--- src/rtl/fifo_pkg.sv ---
// Shared defaults and sizing helpers for the synchronous FIFO.
// Imported by the FIFO top and its storage sub-module.
package fifo_pkg;

    localparam int D_WIDTH  = 12;
    localparam int D_DEPTH  = 8;
    localparam int D_AF_DEF = 6;
    localparam int D_AE_DEF = 1;

    // Occupancy width: must hold 0..DEPTH inclusive.
    function automatic int cw_f(input int depth);
        return $clog2(depth) + 1;
    endfunction

endpackage

--- src/rtl/dpram_param.sv ---
// Simple dual-port RAM: one write port, one registered read port.
// The array itself is never reset; only the read register is.
module dpram_param
    import fifo_pkg::*;
#(
    parameter int WIDTH = D_WIDTH,
    parameter int DEPTH = D_DEPTH,
    localparam int AW = $clog2(DEPTH)
) (
    input  logic             clk,
    input  logic             reset,
    input  logic             wr_en,
    input  logic [AW-1:0]    wr_addr,
    input  logic [WIDTH-1:0] wr_data,
    input  logic             rd_en,
    input  logic [AW-1:0]    rd_addr,
    output logic [WIDTH-1:0] rd_data
);

    logic [WIDTH-1:0] mem [DEPTH];

    // Write port: store one word per accepted write.
    always_ff @(posedge clk) begin
        if (wr_en) begin
            mem[wr_addr] <= wr_data;
        end
    end

    // Read port: registered, holds last word when idle.
    always_ff @(posedge clk or posedge reset) begin
        if (reset) begin
            rd_data <= '0;
        end else if (rd_en) begin
            rd_data <= mem[rd_addr];
        end
    end

endmodule

--- src/rtl/fifo_sync_param.sv ---
// Single-clock FIFO with programmable almost-full/empty thresholds
// and sticky overflow/underflow error flags.
module fifo_sync_param
    import fifo_pkg::*;
#(
    parameter int WIDTH  = D_WIDTH,
    parameter int DEPTH  = D_DEPTH,
    parameter int AF_DEF = D_AF_DEF,
    parameter int AE_DEF = D_AE_DEF,
    localparam int CW = cw_f(DEPTH)
) (
    input  logic             clk,
    input  logic             reset,
    input  logic             push,
    input  logic [WIDTH-1:0] data_in,
    input  logic             pop,
    output logic [WIDTH-1:0] data_out,
    output logic             rd_valid,
    input  logic             cfg_load,
    input  logic [CW-1:0]    cfg_af,
    input  logic [CW-1:0]    cfg_ae,
    output logic [CW-1:0]    count,
    output logic             full,
    output logic             empty,
    output logic             alm_full,
    output logic             alm_empty,
    output logic             overflow,
    output logic             underflow,
    input  logic             err_clr
);

    localparam int AW = $clog2(DEPTH);
    localparam logic [CW-1:0] FULL_C = CW'(DEPTH);

    logic [AW-1:0] wr_ptr;
    logic [AW-1:0] rd_ptr;
    logic [CW-1:0] af_thr;
    logic [CW-1:0] ae_thr;
    logic          push_ok;
    logic          pop_ok;

    function automatic logic [CW-1:0] clamp_thr(input logic [CW-1:0] v);
        return (v > FULL_C) ? FULL_C : v;
    endfunction

    assign full      = (count == FULL_C);
    assign empty     = (count == '0);
    assign alm_full  = (count >= af_thr);
    assign alm_empty = (count <= ae_thr);

    // Full wins over push, empty wins over pop: no fall-through.
    assign push_ok = push & ~full;
    assign pop_ok  = pop & ~empty;

    dpram_param #(
        .WIDTH(WIDTH),
        .DEPTH(DEPTH)
    ) u_ram (
        .clk    (clk),
        .reset  (reset),
        .wr_en  (push_ok),
        .wr_addr(wr_ptr),
        .wr_data(data_in),
        .rd_en  (pop_ok),
        .rd_addr(rd_ptr),
        .rd_data(data_out)
    );

    // Pointers wrap naturally because DEPTH is a power of two.
    always_ff @(posedge clk or posedge reset) begin
        if (reset) begin
            wr_ptr <= '0;
            rd_ptr <= '0;
        end else begin
            if (push_ok) wr_ptr <= wr_ptr + AW'(1);
            if (pop_ok)  rd_ptr <= rd_ptr + AW'(1);
        end
    end

    // Occupancy tracks net accepted pushes minus pops.
    always_ff @(posedge clk or posedge reset) begin
        if (reset) begin
            count <= '0;
        end else begin
            unique case ({push_ok, pop_ok})
                2'b10:   count <= count + CW'(1);
                2'b01:   count <= count - CW'(1);
                default: count <= count;
            endcase
        end
    end

    // rd_valid marks the cycle data_out carries a fresh word.
    always_ff @(posedge clk or posedge reset) begin
        if (reset) begin
            rd_valid <= 1'b0;
        end else begin
            rd_valid <= pop_ok;
        end
    end

    // Sticky error flags; a new error beats a same-cycle clear.
    always_ff @(posedge clk or posedge reset) begin
        if (reset) begin
            overflow  <= 1'b0;
            underflow <= 1'b0;
        end else begin
            if (push & full)  overflow <= 1'b1;
            else if (err_clr) overflow <= 1'b0;
            if (pop & empty)  underflow <= 1'b1;
            else if (err_clr) underflow <= 1'b0;
        end
    end

    // Threshold registers, clamped so they never exceed DEPTH.
    always_ff @(posedge clk or posedge reset) begin
        if (reset) begin
            af_thr <= CW'(AF_DEF);
            ae_thr <= CW'(AE_DEF);
        end else if (cfg_load) begin
            af_thr <= clamp_thr(cfg_af);
            ae_thr <= clamp_thr(cfg_ae);
        end
    end

endmodule

--- config.mk ---
export PLATFORM = ihp-sg13g2
export DESIGN_NAME = fifo_sync_param
export DESIGN_NICKNAME = d
export VERILOG_FILES = /design/src/rtl/fifo_pkg.sv /design/src/rtl/dpram_param.sv /design/src/rtl/fifo_sync_param.sv
export SDC_FILE = /design/constraint.sdc
export NUM_CORES = 1
export LEC_CHECK = 0
export BUFFER_PORTS_ARGS = -buffer_cell sg13g2_buf_4
export CAP_MARGIN = 25
export CORE_ASPECT_RATIO = 0.75
export CORE_MARGIN = 25
export CORE_UTILIZATION = 39
export CTS_CLUSTER_SIZE = 4
export DETAILED_ROUTE_END_ITERATION = 7
export GPL_TIMING_DRIVEN = 0
export PLACE_DENSITY = 0.62
export SLEW_MARGIN = 30
export SYNTH_ARGS = -nofsm -noshare
export SYNTH_HDL_FRONTEND = slang
export SYNTH_SLANG_ARGS = --single-unit
--- constraint.sdc ---
create_clock -name clk -period 1.1 [get_ports clk]
set_input_delay 0.11 -clock clk [delete_from_list [all_inputs] [get_ports clk]]
set_output_delay 0.11 -clock clk [all_outputs]
set_load 0.02 [all_outputs]
==> results.toml, run 1 <==
[run_status]
outcome = "complete, but fails checks"
failed_checks = "fanout limit, setup timing"

[grt]
metal3_usage_pct = 11.7
use_metal2_pct = 16.2
grt_pass1_vias = 4780
grt_use_metal4_pct = 0
grt_antenna_before_repair = 0
busiest_layer = "Metal2"
grt_pass1_wl_mm = 36.3
grt_max_degree = 17
track_usage_pct = 6.89
grt-ovfl-total = 0

[logic_synthesis]
yosysWarnings = 1
synth_cells = 510
netlist_top_cells_area = "dfrbpq_1 (57%), mux2_1 (16%), o21ai_1 (5.7%)"
yosysSeqAreaShare_pct = 57.1
avgSynthCellArea_sq_um = 21.7
syn_area_sq_um = 11100
synth_seq_cells = 129
yosysTopAreaCell = "dfrbpq_1"
synth_cell_types = 31
synth_top_area_share_pct = 57.1

[worst_setup_path]
rrSetupSlack_ns = -0.14
critical_path_peak_fanout = 5
start_kind = "flop"
required_ns = 0.99
crit_type = "reg2out"
critPathArrivalTime_ns = 1.13
crit_path_end_kind = "output pin"

[clock_network]
cts_max_path_buffers = 3
clkLatencyLatePin_ns = 0.37
cts.sinks = 129
cts.clk_slew.worst_paths_ns = 0.02
cts_tree = "built"
numCtsBuffers = 49
h-tree-depth = 5
cts_root_buf = "buf_8"

[sta]
fin_crit_ns = 1.24
fmax_mhz = 806
worst_pin_slew_ns = 0.290
hold_viol = 0
fin_ws_ns = -0.141
drv_fanout = 1
setup_violations = 112
fin_crit_sh_pct = 113
rsz0062_at_grt = "yes"
slew_viol_final = 0
slew_headroom_pct = 88.4
fin_skew_ns = 0.00542

[die]
die_area_sq_um = 47900
taps = 0
dieWidth_um = 244
initial_core_util_pct = 39.7
row_count = 38
coreArea_sq_um = 27900
ios = 49
die_h_um = 196

[cells_and_area]
stdcell_area_sq_um = 16000
utilization_pct = 57.5
regArea_sq_um = 6330
fin_nets = 802
n_fill_cell = 1352
area_growth_pct = 44.6
multi_input_comb_area_sq_um = 4250
drive_above_1_share_pct = 24.5
antenna_cells = 0

[placement]
place_area_sq_um = 12600
dp_hpwl_mm = 17.1
place.gp.congestion = 0.449
portBuffers = 34

[power_and_ir_drop]
p_leak_nw = 912
powerDensity_nw_per_um2 = 1510
ir_drop_mv = 33.9

[detailed_routing]
routed_via_density = 5.73
avgRoutedWirePerCell_um = 31.6
dr.first_iter.drc_count = 191
vias = 4449
drc = 0
routed_wl_mm = 24.6
metal2Wirelength_mm = 12.9
wl_metal4_um = 551
dr_wl_metal3_mm = 11.1
drtPass1Iterations = 4
ant_nets = 0

[run]
drv_cap = 0

[hold_path]
min_path_type = "in2reg"
## kinds of logic after synthesis
logic type | Yosys count | synth area share, %
mux | 111 | 20.4
compound gates | 87 | 7.44
simple gates | 111 | 9.02
other cells | 1 | 0.0656
xor+xnor | 7 | 0.918
flops | 129 | 57.1
buf+inv | 64 | 5.07
## where the power goes
group	internal, mW	total, mW	switching (mW)
combinational	4.76	7.94	3.18
sequential	9.37	10.2	0.778
clock	4.32	6.06	1.75
total	18.4	24.2	5.71
## cell usage after synthesis
cell	count
mux4_1	12
and4_1	1
and3_1	3
a221oi_1	2
nor2b_1	8
buf_2	13
nand2b_1	54
inv_1	11
nor3_1	1
a22oi_1	4
xor2_1	1
nor3_2	1
o21ai_1	70
mux2_1	99
buf_8	3
nand3_1	5
xnor2_1	6
buf_1	31
nor2_1	8
a21oi_1	7
a21o_1	3
or2_1	2
nor4_1	1
nand4_1	2
dfrbpq_1	129
tiehi	1
and2_1	3
buf_4	6
nand2_1	19
a21oi_2	1
nand3b_1	3
## what timing repair did
item | CTS | global route
setup buffers | 38 | 23
hold endpoints to repair | 10 | 0
pin swaps | 18 | 12
hold buffers | 12 | 0
endpoints found under the setup margin | 120 | 118
resized for setup | 148 | 40
## layout make-up
cell class | instances | share of cell area [%]
repair buffers | 129 | 15.7
plain buffers | 44 | 3.95
inverters | 11 | 0.476
flip-flops and latches | 129 | 39.5
clock inverters | 1 | 0.0340
multi-input cells | 316 | 26.5
clock buffers | 50 | 9.44
tie cells | 96 | 4.35
## critical path, cell delays in order (launching register included)
cell and delay [ns]:
dfrbpq_2 0.21, buf_16 0.09, buf_16 0.07, inv_2 0.04, a221oi_1 0.16, o21ai_1 0.10, buf_4 0.10
## per-layer routing
layer   share of wire, %  up-vias
Metal5             0.090        -
Metal4               2.2        4
Metal3                45       92
Metal2                52     2019
Metal1                 -     2334
## path summary, 6_finish.rpt
kind	start	to	cells past startpoint
max in group asynchronous	reset	wr_ptr[2]$_DFFE_PP0P_	5
worst max-delay path	count[1]$_DFFE_PP0P_	alm_empty	6
worst min-delay path	data_in[3]	u_ram.mem[2][3]$_DFFE_PP_	2
worst max register to register	count[1]$_DFFE_PP0P_	u_ram.mem[7][8]$_DFFE_PP_	9
min in group asynchronous	reset	count[3]$_DFFE_PP0P_	3
worst min register to register	u_ram.rd_data[6]$_DFFE_PP0P_	u_ram.rd_data[6]$_DFFE_PP0P_	2
## layout by cell type (no fill, tap or decap), types with 6 or more instances in the layout
| master | count |
|---|---|
| xnor2_1 | 6 |
| a21oi_1 | 6 |
| nor2_1 | 8 |
| mux2_1 | 99 |
| buf_2 | 17 |
| nor2b_1 | 8 |
| dlygate4sd3_1 | 12 |
| o21ai_1 | 70 |
| buf_4 | 38 |
| nand2_2 | 12 |
| mux4_1 | 12 |
| buf_8 | 67 |
| nand2b_1 | 53 |
| inv_1 | 9 |
| tiehi | 96 |
| buf_1 | 49 |
| nand2_1 | 7 |
| dfrbpq_1 | 125 |
| buf_16 | 40 |
## stage by stage
step	setup slack [ns]	hold slack, ns	setup TNS [ns]	instances	total power, mW
final	-0.141	0.0328	-10.07	776	24.2
after global routing	-0.232	0.0113	-17.78	776	25.1
after CTS	-0.184	0.00561	-12.65	762	23.7
after detailed placement	-0.860	0.281	-64.48	674	16.3
after global placement	-0.187	0.276	-14.46	639	15.8
after floorplan	-0.0234	0.191	-0.237	605	14.2
## registers in the layout, summed over array words and instances (netlist names)
register	count
u_ram.mem	96
rd_valid	1
af_thr	4
count	4
wr_ptr	3
underflow	1
rd_ptr	3
overflow	1
u_ram.rd_data	12
ae_thr	4
Power figures use the tool's default switching activity.
==> inputs of run 2 (changes only) <==
ABC_AREA = 1   (was unset)
==> results.toml, run 2 <==
[logic_synthesis]
yosysTopAreaCell = "dfrbpq_1"
synth_cells = 644
synth_seq_cells = 129
yosysWarnings = 1
synth_cell_types = 23
yosysSeqAreaShare_pct = 59.2
synth_top_area_share_pct = 59.2
synth.most_common_cell = "dfrbpq_1"
netlist_top_cells_count = "dfrbpq_1 (129), o21ai_1 (117), nand2_1 (100)"
avgSynthCellArea_sq_um = 16.6
ys_dominant_reg_cell = "dfrbpq_1"
syn_area_sq_um = 10700
netlist_top_cells_area = "dfrbpq_1 (59%), o21ai_1 (9.9%), nand2_1 (6.8%)"

[detailed_routing]
routed_via_density = 5.86
drc = 0
routed_wl_mm = 29.7
avgRoutedWirePerCell_um = 30.0
vias = 5812
drtPass1Iterations = 4
dr.first_iter.drc_count = 468
ant_nets = 0

[worst_setup_path]
rr_startpoint = "count[1]$_DFFE_PP0P_"
critPathArrivalTime_ns = 1.52
critical_path_peak_fanout = 4
ff2ff_path_depth = 9
crit_path_end_kind = "flop"
start_kind = "flop"
crit_type = "reg2reg"
r2r_end = "count[3]$_DFFE_PP0P_"
rrSetupSlack_ns = -0.17
required_ns = 1.35

[sta]
drv_fanout = 1
fmax_mhz = 788
hold_viol = 0
setup_violations = 108
fin_crit_sh_pct = 115
fin_crit_ns = 1.27
rsz0062_at_grt = "yes"
fin_ws_ns = -0.170
worst_pin_slew_ns = 0.277
slew_headroom_pct = 89.0
slew_viol_final = 0
fin_skew_ns = 0.00911

[run_status]
failed_checks = "fanout limit, setup timing"
outcome = "complete, but fails checks"

[die]
dieWidth_um = 241
ios = 49
coreArea_sq_um = 26700
die_area_sq_um = 46600
row_count = 37
initial_core_util_pct = 40.1
die_h_um = 193
taps = 0

[hold_path]
min_path_type = "in2reg"
min_from = "data_in[10]"
holdPathStages = 3
hold_path_end = "u_ram.mem[7][10]$_DFFE_PP_"

[cells_and_area]
antenna_cells = 0
utilization_pct = 64.9
fin_nets = 1015
top_register = "u_ram.mem"
drive_above_1_share_pct = 32.6
area_growth_pct = 62.0
multi_input_comb_area_sq_um = 3980
n_fill_cell = 1174
final_cell_mix = "dfrbpq_1 (123), o21ai_1 (117), tiehi (96)"
largest_reg_flops = 96
regArea_sq_um = 6330
top_regs = "u_ram.mem (96), u_ram.rd_data (12)"
layout_commonest_cell = "dfrbpq_1"

[placement]
place_ws_ns = -0.591
place.gp.congestion = 0.471
portBuffers = 48
dp_hpwl_mm = 19.2

[grt]
grt_pass1_vias = 5964
grt-ovfl-total = 0
grt_pass1_wl_mm = 43.9
grt_max_degree = 17
metal3_usage_pct = 13.5
use_metal2_pct = 20.3
track_usage_pct = 8.34
grt_antenna_before_repair = 0
busiest_layer = "Metal2"
grt_use_metal4_pct = 0.380

[clock_network]
cts_max_path_buffers = 3
h-tree-depth = 5
cts_root_buf = "buf_8"
cts.clk_slew.worst_paths_ns = 0.02
cts_tree = "built"
cts.sinks = 129
clkLatencyLatePin_ns = 0.37
numCtsBuffers = 49

[power_and_ir_drop]
ir_drop_mv = 61.2
powerDensity_nw_per_um2 = 1410
p_leak_nw = 788

[run]
drv_cap = 0
==> run 2: changes by cell type in the layout (fill, tap and decap cells not counted), sizes merged, moves of 31 or more <==
| cell | delta |
|---|---|
| nor2 | +31 |
| mux2 | -99 |
| a21oi | +62 |
| o21ai | +47 |
| inv | +62 |
| nand2b | -53 |
| nand2 | +86 |
| nand3 | +34 |
| buf | +47 |
==> run 2: final cells by class <==
type	instances	share of cell area (%)
tie	96	4.03
clock inverter	1	0.0315
sequential	129	36.6
multi-input combinational	407	23.0
clock buffer	52	8.82
inverter	73	2.55
timing repair buffer	203	20.3
buffer	30	4.68
==> run 2: kinds of logic after synthesis <==
family | after synthesis | share of synthesized area [%]
AND/OR/NAND/NOR | 193 | 14.6
XOR/XNOR | 9 | 1.22
AO/OA/AOI/OAI | 205 | 17.8
buffers and inverters | 107 | 7.15
flip-flops | 129 | 59.2
other | 1 | 0.0679
==> run 2: critical path, stage by stage, from the launching register on <==
cell and delay [ns]:
dfrbpq_2 0.19, nor2_2 0.07, nand3_1 0.12, nand2_2 0.10, buf_8 0.10, buf_8 0.07, xnor2_1 0.13, nor2b_2 0.16
nand3_1 0.10, xnor2_1 0.11
==> run 2: layer usage <==
layer	vias up	share of wire, %	routed length (um)
Metal5	-	0.017	5
Metal4	2	4.9	1440
Metal3	223	44	13000
Metal2	2714	51	15300
Metal1	2873	-	-
==> run 2: worst max-delay path by stage <==
stage	endpoint	cells past startpoint	startpoint
finish	count[3]$_DFFE_PP0P_	9	count[1]$_DFFE_PP0P_
detailed placement	u_ram.rd_data[11]$_DFFE_PP0P_	9	count[3]$_DFFE_PP0P_
floorplan	count[3]$_DFFE_PP0P_	8	count[1]$_DFFE_PP0P_
global placement	u_ram.mem[4][5]$_DFFE_PP_	9	count[1]$_DFFE_PP0P_
global route	u_ram.mem[0][10]$_DFFE_PP_	10	count[1]$_DFFE_PP0P_
CTS	u_ram.mem[2][10]$_DFFE_PP_	10	count[0]$_DFFE_PP0P_
==> run 2: stage by stage <==
stage               hold WS (ns)  cell area [sq um]  instances  setup TNS, ns  total power, mW
floorplan                  0.184              11400        739         -0.511             12.9
global placement           0.259              12100        787         -26.75             14.6
detailed placement         0.258              12400        824         -42.19             15.0
CTS                       0.0483              16600        985          -6.17             23.1
global route              0.0781              17300        991         -17.81             25.4
finish                    0.0792              17300        991          -9.04             24.4
==> run 2: what timing repair did <==
item,in CTS,in global routing
resized for setup,232,91
setup endpoints to repair,119,126
hold buffers,27,0
hold endpoints to repair,32,0
gates cloned,0,0
pin swaps,24,33
setup buffers,84,24
==> run 2: power by group <==
group,switching [mW],total [mW],internal [mW]
logic,4.13,8.24,4.11
registers,0.773,9.99,9.22
clock network,1.81,6.15,4.34
total,6.71,24.4,17.7
==> inputs of run 3 (changes only) <==
BUFFER_PORTS_ARGS = unset   (was -buffer_cell sg13g2_buf_4)
DONT_BUFFER_PORTS = 1   (was unset)
PLACE_DENSITY = 0.6   (was 0.62)
==> results.toml, run 3 (synthesis results as in run 2) <==
[grt]
grt_antenna_before_repair = 0
grt_max_degree = 17
grt_pass1_vias = 5501
grt_pass1_wl_mm = 41.4
track_usage_pct = 7.90
grt-ovfl-total = 0

[die]
dieWidth_um = 241
ios = 49
row_count = 37
taps = 0
die_area_sq_um = 46600
die_h_um = 193
coreArea_sq_um = 26700
initial_core_util_pct = 40.1

[worst_setup_path]
cp.depth = 9
crit_type = "reg2reg"
start_kind = "flop"
critPathArrivalTime_ns = 1.59
critPathMaxStageDelay_ns = 0.24
critical-path-top-delay-family = "simple AND/OR/NAND/NOR gates"
cp_cell_sequence = "nor2_2, nand3_1, nand2_2, buf_8, buf_1, xnor2_1, nor2b_2, nand3_1, xnor2_1"
critical_path_peak_fanout = 7
slowest_stage = "dfrbpq_2"
cp_num_buf_inv = 2
ff2ff_path_depth = 9
required_ns = 1.34
crit_path_end_kind = "flop"

[placement]
portBuffers = 0
place.gp.congestion = 0.484
placed_cells = 776
place_area_sq_um = 11700
dp_hpwl_mm = 18.8

[power_and_ir_drop]
seq_power_share_pct = 44.4
p_clk_share_pct = 26.4
ir_drop_mv = 17.7
power.internal_mw = 16.7
p_total_mw = 23.1
p_leak_nw = 822
p_comb_share_pct = 29.1
swShare_pct = 27.7
powerDensity_nw_per_um2 = 1420
switching_power_mw = 6.40

[sta]
worst_pin_slew_ns = 0.257
hold_viol = 0
fin_crit_ns = 1.34
setup_violations = 119
hold_ws_ns = 0.0363
rsz0062_at_grt = "yes"
fin_skew_ns = 0.00639
slew_viol_final = 0
fmax_mhz = 745
fin_ws_ns = -0.243
drv_fanout = 1
fin_crit_sh_pct = 122
slew_headroom_pct = 89.7

[run_status]
outcome = "complete, but fails checks"
failed_checks = "fanout limit, setup timing"

[clock_network]
cts_max_path_buffers = 3
cts_tree = "built"
cts.sinks = 129
cts.clk_slew.worst_paths_ns = 0.02
cts_root_buf = "buf_8"
h-tree-depth = 5
numCtsBuffers = 49
clkLatencyLatePin_ns = 0.36

[cells_and_area]
final_cell_mix = "dfrbpq_1 (124), o21ai_1 (117), tiehi (96)"
antenna_cells = 0
stdcell_area_sq_um = 16200
top_regs = "u_ram.mem (96), u_ram.rd_data (12)"
stdcell_count = 925
fin_nets = 950
top_register = "u_ram.mem"
drive_above_1_share_pct = 29.3
largest_reg_flops = 96
area_growth_pct = 51.9
n_fill_cell = 1279
layout_commonest_cell = "dfrbpq_1"

[hold_path]
holdPathStages = 2
min_path_type = "in2reg"

[detailed_routing]
drtPass1Iterations = 5
routed_via_density = 5.87
avgRoutedWirePerCell_um = 30.5
vias = 5431
dr.first_iter.drc_count = 372
ant_nets = 0
drc = 0
routed_wl_mm = 28.2

[run]
drv_cap = 0
-- run 3: cell type report --
cell class                 instances  area [sq um]  share of cell area, %
tie                               96           697                   4.29
sequential                       129          6330                   39.0
timing repair buffer             136          2550                   15.7
buffer                            32           689                   4.25
inverter                          73           426                   2.63
clock inverter                     1          5.44                 0.0336
clock buffer                      51          1520                   9.36
multi-input combinational        407          4010                   24.7
-- run 3: final timing paths --
path | start | slack (ns) | end
worst max-delay path | count[1]$_DFFE_PP0P_ | -0.24 | count[3]$_DFFE_PP0P_
worst min-delay path | data_in[7] | 0.04 | u_ram.mem[5][7]$_DFFE_PP_
worst max register to register | count[1]$_DFFE_PP0P_ | -0.24 | count[3]$_DFFE_PP0P_
worst min register to register | wr_ptr[0]$_DFFE_PP0P_ | 0.28 | wr_ptr[0]$_DFFE_PP0P_
max in group asynchronous | reset | 0.60 | count[3]$_DFFE_PP0P_
min in group asynchronous | reset | 0.18 | rd_ptr[1]$_DFFE_PP0P_
-- run 3: what timing repair did --
item,4_1_cts,5_1_grt
setup buffers,67,19
pin swaps,22,14
gates resized for setup,232,60
hold buffers,28,1
hold endpoints to repair,79,5
cloned,0,0
setup endpoints to repair,119,121
-- run 3: per-stage QoR --
step | worst slack (ns) | util [%] | setup TNS, ns
global route | -0.354 | 60.9 | -32.99
detailed placement | -0.714 | 43.7 | -46.71
CTS | -0.211 | 59.0 | -17.13
global placement | -0.396 | 42.7 | -31.10
finish | -0.243 | 60.9 | -20.60
floorplan | -0.0748 | - | -0.511
-- run 3: metal layers --
metal	GRT usage, %	up-vias	routed length [um]	part of all wire [%]
Metal5	0	-	87	0.31
Metal4	0.437	7	1290	4.6
Metal3	13.0	176	12600	44
Metal2	18.9	2528	14300	51
Metal1	-	2720	-	-
-- run 3: power by group through the flow --
stage	clock (mW)	combinational (mW)	sequential, mW
2_1_floorplan	0	3.00	9.91
3_3_place_gp	0	4.00	10.1
3_5_place_dp	0	4.34	10.2
4_1_cts	6.12	6.11	10.2
5_1_grt	6.37	7.28	10.4
6_report	6.11	6.72	10.3
